<file path="config.mk">
export PLATFORM = ihp-sg13g2
export DESIGN_NAME = vga_timing_640_480
export DESIGN_NICKNAME = d
export VERILOG_FILES = /design/src/rtl/vga_timing_640_480.sv
export SDC_FILE = /design/constraint.sdc
export NUM_CORES = 1
export LEC_CHECK = 0
export BUFFER_PORTS_ARGS = -buffer_cell sg13g2_buf_4
export CORE_MARGIN = 20
export CORE_UTILIZATION = 36
export DETAILED_ROUTE_END_ITERATION = 12
export HOLD_SLACK_MARGIN = 0.08
export SLEW_MARGIN = 20
export SYNTH_ARGS = -nofsm -noshare
export SYNTH_HDL_FRONTEND = slang
export SYNTH_SLANG_ARGS = --single-unit
</file>
<file path="constraint.sdc">
create_clock -name clk -period 1.4 [get_ports clk]
set_clock_uncertainty 0.1 [all_clocks]
set_input_delay 0.07 -clock clk [delete_from_list [all_inputs] [get_ports clk]]
set_output_delay 0.07 -clock clk [all_outputs]
set_load 0.01 [all_outputs]
</file>
<file path="src/rtl/vga_timing_640_480.sv">
// rtl/vga_timing_640_480.sv - 640x480 VGA scan counters, syncs, pixel indices and frame pulse
module vga_timing_640_480 #(
   parameter int   H_VISIBLE   = 640,
   parameter int   H_FP        = 16,
   parameter int   H_SYNC      = 96,
   parameter int   H_BP        = 48,
   parameter int   V_VISIBLE   = 480,
   parameter int   V_FP        = 10,
   parameter int   V_SYNC      = 2,
   parameter int   V_BP        = 33,
   parameter logic SYNC_ACTIVE = 1'b0
) (
   input  logic       clk,
   input  logic       i_sclr,
   input  logic       i_px_clk,
   output logic       o_hsync,
   output logic       o_vsync,
   output logic       o_haddr_enb,
   output logic       o_vaddr_enb,
   output logic [9:0] o_hidx,
   output logic [8:0] o_vidx,
   output logic       o_frame_en
);

   localparam logic [9:0] H_TOTAL  = 10'(H_VISIBLE + H_FP + H_SYNC + H_BP);
   localparam logic [9:0] V_TOTAL  = 10'(V_VISIBLE + V_FP + V_SYNC + V_BP);
   localparam logic [9:0] H_VIS    = 10'(H_VISIBLE);
   localparam logic [9:0] V_VIS    = 10'(V_VISIBLE);
   localparam logic [9:0] HS_START = 10'(H_VISIBLE + H_FP);
   localparam logic [9:0] HS_END   = 10'(H_VISIBLE + H_FP + H_SYNC);
   localparam logic [9:0] VS_START = 10'(V_VISIBLE + V_FP);
   localparam logic [9:0] VS_END   = 10'(V_VISIBLE + V_FP + V_SYNC);

   logic [9:0] r_hcnt;
   logic [9:0] r_vcnt;
   logic       r_frame_en;

   logic w_h_last;
   logic w_v_last;
   logic w_haddr_enb;
   logic w_vaddr_enb;
   logic w_hsync_act;
   logic w_vsync_act;

   assign w_h_last = (r_hcnt == H_TOTAL - 10'd1);
   assign w_v_last = (r_vcnt == V_TOTAL - 10'd1);

   // Line and frame wrap share one edge so (0,V_TOTAL-1) is never observed.
   always_ff @(posedge clk) begin
      if (i_sclr) begin
         r_hcnt     <= '0;
         r_vcnt     <= '0;
         r_frame_en <= 1'b0;
      end else begin
         r_frame_en <= i_px_clk & w_h_last & w_v_last;
         if (i_px_clk) begin
            if (w_h_last) begin
               r_hcnt <= '0;
               r_vcnt <= w_v_last ? 10'd0 : r_vcnt + 10'd1;
            end else begin
               r_hcnt <= r_hcnt + 10'd1;
            end
         end
      end
   end

   assign w_haddr_enb = (r_hcnt < H_VIS);
   assign w_vaddr_enb = (r_vcnt < V_VIS);
   assign w_hsync_act = (r_hcnt >= HS_START) && (r_hcnt < HS_END);
   assign w_vsync_act = (r_vcnt >= VS_START) && (r_vcnt < VS_END);

   assign o_haddr_enb = w_haddr_enb;
   assign o_vaddr_enb = w_vaddr_enb;
   assign o_hidx      = w_haddr_enb ? r_hcnt : 10'd0;
   assign o_vidx      = w_vaddr_enb ? r_vcnt[8:0] : 9'd0;
   assign o_hsync     = w_hsync_act ? SYNC_ACTIVE : ~SYNC_ACTIVE;
   assign o_vsync     = w_vsync_act ? SYNC_ACTIVE : ~SYNC_ACTIVE;
   assign o_frame_en  = r_frame_en;

endmodule

</file>
Yosys cells after proc, flatten, opt, wreduce, memory -nomap -nowiden:

Cells that the tools add are included.

* multiplexer cells: 6
* order comparisons: 6
* $add $sub $neg: 2
* reductions and logical operators: 3
* bitwise logic cells: 2
* equal/unequal tests: 2

Operators with widths (number)
* $mux 10: 3
* $add 10x1->10 const B: 2
* $eq 10x10->1 const B: 2
* $lt 10x10->1 const B: 2
* $lt 10x9->1 const B: 2
* $ge 10x10->1 const B: 1
* $ge 10x9->1 const B: 1
* $mux 9: 1
* $and 1x1->1: 2
* $logic_and 1x1->1: 2
* $mux 1: 2
* $reduce_and 2->1: 1

* logic and storage cells: 24
* bits of input ports: 3
* register bits after elaboration: 21
* output and inout bits: 24

Depth between registers and ports, before layout:

Gate-level depths: netlist (run 1).

* word-level depth: 3
* gate-level depth with buffers: 6

Worst setup path before layout (run 1):

No wires, ideal clock.

* path type: register to register
* start: register r_hcnt[0]
* end: register r_vcnt[8]
* library setup time: 122 ps
* stages on the path, launching flop included: 6
* path slack: 225 ps
* arrival: 954 ps
* data required time: 1178 ps
* period minus slack after synthesis: 1175 ps
* buffers on the path: 1
* cells stage by stage: dfrbpq_1 > and4_1 > buf_8 > nand3_1 > nor4_2 > mux2_1

* cells in the longest elaborated chain, start to end: 2

Ends and longest elaborated chain
* start, declared: RTL line 34 `logic [9:0] r_hcnt;`
* start signal, assigned: RTL line 61 `r_hcnt <= r_hcnt + 10'd1;`
* $eq 10x10->1: RTL line 45 `assign w_h_last = (r_hcnt == H_TOTAL - 10'd1);`
* $reduce_and 2->1 (no source line)
* end signal, assigned: RTL line 59 `r_vcnt <= w_v_last ? 10'd0 : r_vcnt + 10'd1;`
* end, declared: RTL line 35 `logic [9:0] r_vcnt;`

Every way passes these cells.
A chain may end at the register's enable or synchronous reset.

==> results of run 1 <==
report_power, final:
group	internal, uW	switching [uW]	total [uW]
clock network	138	143	282
logic	18.4	21.4	39.9
registers	816	3.75	820
cells in the final DEF, fill, tap and decap left out, types with 5 or more instances in the layout:
master,instances
tiehi,21
nor2_1,18
nand4_1,8
nand2_1,5
buf_1,10
and2_1,20
nand3_1,8
inv_1,7
xor2_1,5
mux2_1,5
a21oi_1,7
nor3_1,8
nor2b_1,8
buf_4,31
dfrbpq_1,21
o21ai_1,5
final timing paths:
| kind | start | endpoint | slack, ns |
|---|---|---|---|
| max | i_px_clk | r_hcnt[8] | 0.09 |
| min | r_hcnt[3] | r_hcnt[3] | 0.24 |
| max reg2reg | r_hcnt[0] | r_hcnt[8] | 0.14 |
| min reg2reg | r_hcnt[3] | r_hcnt[3] | 0.24 |
worst max-delay path, cell delays in order:
cell	delay [ns]
dlygate4sd3_1	0.35
buf_4	0.10
and4_1	0.17
buf_1	0.15
nand2_1	0.19
or3_1	0.19
a21oi_1	0.07
kinds of logic (layout without fill, tap and decap cells):
group                  count (synthesis)  count (layout)  share of synthesized area, %
AO/OA/AOI/OAI                         16              16                          6.56
AND/OR/NAND/NOR                       94              94                          37.1
XOR/XNOR                               7               7                          4.18
buffers and inverters                 15              50                          5.82
multiplexers                           5               5                          3.73
flip-flops                            21              21                          42.3
other                                  1              21                         0.299
cell type report:
| cell class | count | share of cell area, % |
|---|---|---|
| multi-input cells | 122 | 41.4 |
| flip-flops and latches | 21 | 34.0 |
| repair buffers | 38 | 15.9 |
| tie cells | 21 | 5.03 |
| clock buffers | 5 | 2.40 |
| inverters | 4 | 0.719 |
| clock inverters | 3 | 0.539 |
sequential cells by signal, summed over array words and instances, names as in the netlist:
| name | flops |
|---|---|
| o_frame_en | 1 |
| r_vcnt | 10 |
| r_hcnt | 10 |
metal layers:
metal   vias up  share of wire, %
Metal5        -                 0
Metal4        0               1.8
Metal3       12                44
Metal2      514                55
Metal1      658                 -
through the flow:
| stage | cells | util (%) | instance area (um^2) | setup slack, ns |
|---|---|---|---|---|
| floorplan | 179 | - | 2580 | 0.225 |
| global placement | 204 | 44.9 | 2910 | 0.170 |
| detailed placement | 204 | 44.9 | 2910 | 0.157 |
| CTS | 214 | 46.8 | 3030 | 0.0927 |
| global route | 214 | 46.8 | 3030 | 0.00792 |
| finish | 214 | 46.8 | 3030 | 0.0860 |
==> flow_metrics.py, run 1 <==
metrics = {
    "run_status": {
        "status": "finished, final reports clean",
    },
    "setup_path": {
        "critical_path_class": "input port to flop",
        "required_ns": 1.37,
        "startpoint_type": "input port",
        "cp_max_fo": 6,
        "critPathArrivalTime_ns": 1.28,
        "ff2ff_path_depth": 5,
        "crit_path_end_kind": "flop",
    },
    "clocking": {
        "h-tree-depth": 2,
        "clk_pin_slew_worst_paths_ns": 0.04,
        "cts_setup_buffers": 0,
        "hold_buffers": 2,
        "cts_tree": "built",
        "cts.repair.resized": 0,
        "cts-buffers-inserted": 5,
        "clock_latency_ns": 0.20,
        "ctsLongestPathBuffers": 2,
        "clock-root-buffer": "buf_4",
        "clock_sinks": 21,
    },
    "route": {
        "viasPerCell": 5.53,
        "first_pass_iters": 4,
        "post_drt_wl_per_cell_um": 20.0,
        "postRouteAntennaNets": 0,
        "wl_metal2_um": 2340,
        "route.detailed.drc": 0,
        "routed-wl-metal4_um": 76,
        "drt_wl_total_um": 4290,
        "vias": 1184,
        "wl_metal3_um": 1870,
        "drt_iter0_markers": 75,
    },
    "sta": {
        "hold_violations": 0,
        "drv_fanout": 0,
        "setup_tns_ns": 0,
        "worstMarginPinSlew_ns": 0.340,
        "grt_setup_unrepaired": "false",
        "slew_headroom_pct": 86.5,
        "slew_viol_final": 0,
        "finalSetupViolCount": 0,
        "max_freq_mhz": 761,
        "fin_crit_ns": 1.31,
        "fin_crit_sh_pct": 93.9,
        "hold_slack_ns": 0.243,
    },
    "global_routing": {
        "top_usage_layer": "Metal2",
        "metal2_usage_pct": 11.3,
        "antenna_found_initial": 0,
        "grt_max_degree": 9,
        "grt_usage_pct": 4.36,
        "grt_pass1_vias": 1191,
        "grt-ovfl-total": 0,
        "use_metal3_pct": 6.58,
        "grt_pass1_wl_um": 7020,
        "grt_use_metal4_pct": 0.163,
    },
    "synth": {
        "yosys.area.top_type": "dfrbpq_1",
        "ys_ff_latch": 21,
        "synth_top_area_share_pct": 42.3,
        "synth_cell_types": 28,
        "synth.most_common_cell": "dfrbpq_1",
        "syn_area_um2": 2430,
        "yosysWarningCount": 1,
        "ys_seq_area_share_pct": 42.3,
        "synth_top_flop_cell": "dfrbpq_1",
        "synth_area_leaders": "dfrbpq_1 (42%), and2_1 (7.5%), nor2_1 (5.4%)",
        "syn_inst": 159,
        "syn_avg_cell_area_um2": 15.3,
        "ys_top_cells_by_count": "dfrbpq_1 (21), and2_1 (20), nor2_1 (18)",
    },
    "placement": {
        "dp_hpwl_um": 3370,
        "place_congestion": 0.481,
        "io_buffers": 26,
    },
    "final_layout": {
        "syn_to_final_growth_pct": 24.6,
        "diodes": 0,
        "drive_gt1_share_pct": 15.0,
        "nets": 216,
        "multi_input_area_um2": 1250,
        "nFillCells": 414,
        "ff_latch_area_um2": 1030,
    },
    "pwr": {
        "peakVddDrop_mv": 2.09,
        "leakagePower_uw": 0.226,
        "power_density_nw_per_um2": 377,
        "totalPowerFinal_uw": 1140,
    },
    "floorplan": {
        "die_area_um2": 14900,
        "nWellTaps": 0,
        "initial_core_util_pct": 37.5,
        "die_w_um": 122,
        "die_h_um": 122,
        "placementRows": 21,
        "coreArea_um2": 6480,
        "ioPinCount": 27,
    },
    "min_path": {
        "hold_depth": 2,
        "hp-class": "flop to flop",
    },
    "job": {
        "cap_violations": 0,
    },
}
Power figures use the tool's default switching activity.
==> inputs of run 2 (changes only) <==
clock period = 1.3 ns   (was 1.4 ns; I/O delays follow)
==> run 2 against run 1 <==
- die area stayed put
- clock power up 6%
- count of clock-buffer cells in the layout did not move
- largest power group unchanged
==> flow_metrics.py, run 2 (same netlist as run 1, synthesis figures left out) <==
metrics = {
    "clocking": {
        "cts_tree": "built",
        "h-tree-depth": 2,
        "clock_latency_ns": 0.19,
        "cts-buffers-inserted": 5,
        "clk_pin_slew_worst_paths_ns": 0.05,
        "clock-root-buffer": "buf_4",
        "ctsLongestPathBuffers": 2,
        "clock_sinks": 21,
    },
    "floorplan": {
        "die_w_um": 122,
        "initial_core_util_pct": 37.5,
        "nWellTaps": 0,
        "coreArea_um2": 6480,
        "ioPinCount": 27,
        "die_h_um": 122,
        "die_area_um2": 14900,
        "placementRows": 21,
    },
    "route": {
        "drt_iter0_markers": 39,
        "viasPerCell": 5.46,
        "first_pass_iters": 4,
        "vias": 1213,
        "postRouteAntennaNets": 0,
        "drt_wl_total_um": 4510,
        "route.detailed.drc": 0,
        "post_drt_wl_per_cell_um": 20.3,
    },
    "final_layout": {
        "nets": 224,
        "drive_gt1_share_pct": 17.6,
        "fin_cells": 222,
        "syn_to_final_growth_pct": 27.6,
        "diodes": 0,
        "layout_commonest_cell": "buf_4",
        "layout_common_cells": "buf_4 (31), dfrbpq_1 (21), tiehi (21), and2_1 (19), nor2_1 (17)",
    },
    "sta": {
        "grt_setup_unrepaired": "false",
        "finalSetupViolCount": 0,
        "fin_crit_sh_pct": 94.2,
        "slew_headroom_pct": 91.4,
        "setup_tns_ns": 0,
        "drv_fanout": 0,
        "layout_setup_ws_ns": 0.0755,
        "fin_crit_ns": 1.22,
        "worstMarginPinSlew_ns": 0.216,
        "max_freq_mhz": 817,
        "slew_viol_final": 0,
        "hold_violations": 0,
    },
    "run_status": {
        "status": "finished, final reports clean",
    },
    "global_routing": {
        "grt-ovfl-total": 0,
        "grt_usage_pct": 4.41,
        "grt_max_degree": 9,
        "antenna_found_initial": 0,
        "grt_pass1_vias": 1178,
        "grt_pass1_wl_um": 7210,
    },
    "setup_path": {
        "required_ns": 1.28,
        "critical_path_class": "flop to flop",
        "crit_path_end_kind": "flop",
        "startpoint_type": "flop",
        "critPathArrivalTime_ns": 1.21,
        "cp_max_fo": 5,
    },
    "placement": {
        "io_buffers": 26,
        "dpl.cell_count": 210,
        "dp_hpwl_um": 3520,
        "place_congestion": 0.480,
        "dp_worst_setup_slack_ns": 0.0398,
    },
    "pwr": {
        "power_density_nw_per_um2": 396,
        "peakVddDrop_mv": 2.90,
        "leakagePower_uw": 0.222,
    },
    "job": {
        "cap_violations": 0,
    },
    "min_path": {
        "hp-class": "input port to flop",
    },
}
## run 2: layer usage
layer	wire, um	GRT usage, %
Metal2	2540	11.3
Metal3	1920	6.88
Metal4	49	0
Metal5	0	0
## run 2: metrics by stage
stage | hold WS, ns | power, uW | utilization (%) | area (um^2)
4_1_cts | 0.227 | 1240 | 47.4 | 3070
3_3_place_gp | 0.166 | 935 | 45.5 | 2950
2_1_floorplan | 0.0834 | 916 | - | 2580
6_report | 0.189 | 1230 | 47.9 | 3100
3_5_place_dp | 0.176 | 935 | 45.5 | 2950
5_1_grt | 0.205 | 1270 | 47.9 | 3100
## run 2: power breakdown
part           switching [uW]  total [uW]  internal [uW]
registers                2.79         882            879
logic                    25.8        46.6           20.7
clock network             150         299            149
total                     179        1230           1050
## run 2: final cells by class
class,instances,area (um^2)
Inverter,4,21.8
Tie cell,21,152
Fill cell,409,3370
Multi-Input combinational cell,122,1260
Clock buffer,5,72.6
Sequential cell,21,1030
Timing Repair Buffer,46,546
Clock inverter,3,16.3
## run 2: worst paths after layout
path                  start   endpoint  slack (ns)  depth (start not counted)
setup / recovery  r_hcnt[1]  r_vcnt[5]        0.08                          5
hold / removal     i_px_clk  r_hcnt[3]        0.19                          5
setup reg to reg  r_hcnt[1]  r_vcnt[5]        0.08                          5
hold reg to reg   r_hcnt[3]  r_hcnt[3]        0.25                          2
## run 2: timing repair
item                                   in CTS  in global routing
hold buffers                                2                  0
gates resized for setup                     0                  5
endpoints found under the hold margin       7                  0
setup endpoints to repair                   0                 23
setup buffers                               0                  2
## run 2: critical path, stage by stage (launching register included)
cell and delay, ns:
dfrbpq_1 0.23, and4_2 0.23, nand3_1 0.08, buf_1 0.13
nor3_1 0.15, mux2_1 0.19
==> inputs of run 3 (changes only) <==
==> constraint.sdc (replaced) <==
create_clock -name clk -period 1.3 [get_ports clk]
set_clock_uncertainty 0.1 [all_clocks]
set_input_delay 0.065 -clock clk [delete_from_list [all_inputs] [get_ports clk]]
set_output_delay 0.065 -clock clk [all_outputs]
set_load 0.05 [all_outputs]
==> run 3 against run 2 <==
- via count grew 3.3%
- register-to-register slack is essentially flat
- global-route usage grew 0.23 points
- fmax shrank 0.86%
- power grew 1.2%
- hold slack lost 0.0052 ns
- critical path depth is the same
- sequential share of layout area shrank 0.097 points
- count of clock-buffer cells in the layout is the same
- die area is the same
- critical endpoint is now r_vcnt[6]
- largest power group unchanged
==> flow_metrics.py, run 3 (same netlist as run 1, synthesis figures left out) <==
metrics = {
    "sta": {
        "fin_crit_ns": 1.24,
        "fin_crit_sh_pct": 95.0,
        "drv_fanout": 0,
        "max_freq_mhz": 810,
        "hold_violations": 0,
        "layout_setup_ws_ns": 0.0649,
        "finalSetupViolCount": 0,
        "slew_headroom_pct": 93.7,
        "worstMarginPinSlew_ns": 0.157,
        "slew_viol_final": 0,
        "hold_slack_ns": 0.184,
    },
    "setup_path": {
        "startpoint_type": "flop",
        "cp_max_fo": 5,
        "regToRegSetupSlack_ns": 0.06,
        "crit_path_end_kind": "flop",
        "required_ns": 1.27,
        "critPathArrivalTime_ns": 1.21,
        "critical_path_class": "flop to flop",
    },
    "route": {
        "drt_wl_total_um": 4610,
        "drt_iter0_markers": 55,
        "route.detailed.drc": 0,
        "route.top_layer_used": "Metal4",
        "first_pass_iters": 4,
        "postRouteAntennaNets": 0,
        "post_drt_wl_per_cell_um": 20.8,
        "vias": 1253,
        "wl_metal2_um": 2740,
        "routed-wl-metal4_um": 146,
        "wl_metal3_um": 1730,
        "viasPerCell": 5.64,
    },
    "pwr": {
        "p_comb_share_pct": 4.2,
        "power_density_nw_per_um2": 399,
        "totalPowerFinal_uw": 1240,
        "p_int_uw": 1050,
        "p_switching_uw": 195,
        "swShare_pct": 15.7,
        "pwr-share-seq_pct": 71.1,
        "pwr-share-clk_pct": 24.7,
        "peakVddDrop_mv": 3.39,
        "leakagePower_uw": 0.222,
    },
    "final_layout": {
        "layout_common_cells": "buf_4 (31), dfrbpq_1 (21), tiehi (21), and2_1 (19), nor2_1 (17)",
        "ff_latch_area_um2": 1030,
        "diodes": 0,
        "nFillCells": 403,
        "layout_commonest_cell": "buf_4",
        "fin_cells": 222,
        "drive_gt1_share_pct": 17.6,
        "syn_to_final_growth_pct": 28.0,
        "nets": 224,
        "multi_input_area_um2": 1270,
        "fin_util_pct": 48.0,
    },
    "global_routing": {
        "grt-ovfl-total": 0,
        "grt_pass1_wl_um": 7640,
        "grt_usage_pct": 4.65,
        "grt_pass1_vias": 1238,
        "grt_max_degree": 9,
        "antenna_found_initial": 0,
    },
    "floorplan": {
        "initial_core_util_pct": 37.5,
        "die_w_um": 122,
        "placementRows": 21,
        "die_area_um2": 14900,
        "ioPinCount": 27,
        "nWellTaps": 0,
        "die_h_um": 122,
        "coreArea_um2": 6480,
    },
    "clocking": {
        "cts_tree": "built",
        "clock-root-buffer": "buf_4",
        "ctsLongestPathBuffers": 2,
        "clock_sinks": 21,
        "h-tree-depth": 2,
        "cts-buffers-inserted": 5,
        "clk_pin_slew_worst_paths_ns": 0.05,
        "clock_latency_ns": 0.20,
    },
    "run_status": {
        "status": "finished, final reports clean",
    },
    "min_path": {
        "hp-class": "input port to flop",
    },
    "placement": {
        "dpl.cell_count": 210,
        "dp_hpwl_um": 3590,
        "place_congestion": 0.474,
        "dp_worst_setup_slack_ns": 0.0376,
        "io_buffers": 26,
    },
    "job": {
        "cap_violations": 0,
    },
}
==> run 3: cell count changes in the layout (fill, tap and decap cells not counted) <==
cell	previous run	this run
nand2_2	1	0
nor3_1	8	6
and4_1	3	4
and4_2	1	0
nand2_1	4	5
nor3_2	0	2
==> run 3: power groups by stage <==
stage          Combinational, uW  Sequential, uW  Clock, uW
3_3_place_gp                48.2             894          0
5_1_grt                     57.8             882        349
6_report                    52.2             883        307
4_1_cts                     52.2             883        322
3_5_place_dp                48.1             895          0
2_1_floorplan               31.2             894          0
==> run 3: worst paths after layout <==
kind | from | end | depth (start not counted)
hold / removal | i_px_clk | r_hcnt[3] | 5
setup / recovery | r_hcnt[0] | r_vcnt[6] | 5
hold reg to reg | r_hcnt[3] | r_hcnt[3] | 2
setup reg to reg | r_hcnt[0] | r_vcnt[6] | 5
==> run 3: cell type report <==
type / instances / area share [%]
inverter: 4 / 0.700
tie: 21 / 4.90
sequential: 21 / 33.1
timing repair buffer: 46 / 17.6
clock inverter: 3 / 0.525
clock buffer: 5 / 2.33
multi-input combinational: 122 / 40.9
==> run 3: stage by stage <==
| step | instance area, um^2 | setup TNS, ns |
|---|---|---|
| after floorplan | 2580 | 0 |
| after detailed placement | 2950 | 0 |
| after global placement | 2950 | 0 |
| after global routing | 3110 | -0.00235 |
| after CTS | 3080 | 0 |
| final | 3110 | 0 |
==> run 3: critical path, stage by stage (launching register included) <==
cell and delay [ns]:
dfrbpq_1 0.23, and4_1 0.21, nand3_1 0.10, buf_2 0.13, nor3_1 0.15, mux2_1 0.19
==> run 3: what timing repair did <==
item | CTS | global route
hold endpoints to repair | 8 | 0
resized for setup | 0 | 6
setup buffers | 0 | 2
setup endpoints to repair | 0 | 16
hold buffers | 2 | 0
==> run 3: per-layer routing <==
metal	global-route usage, %	vias up
Metal5	0	-
Metal3	6.39	26
Metal4	0	0
Metal1	-	675
Metal2	13.0	552
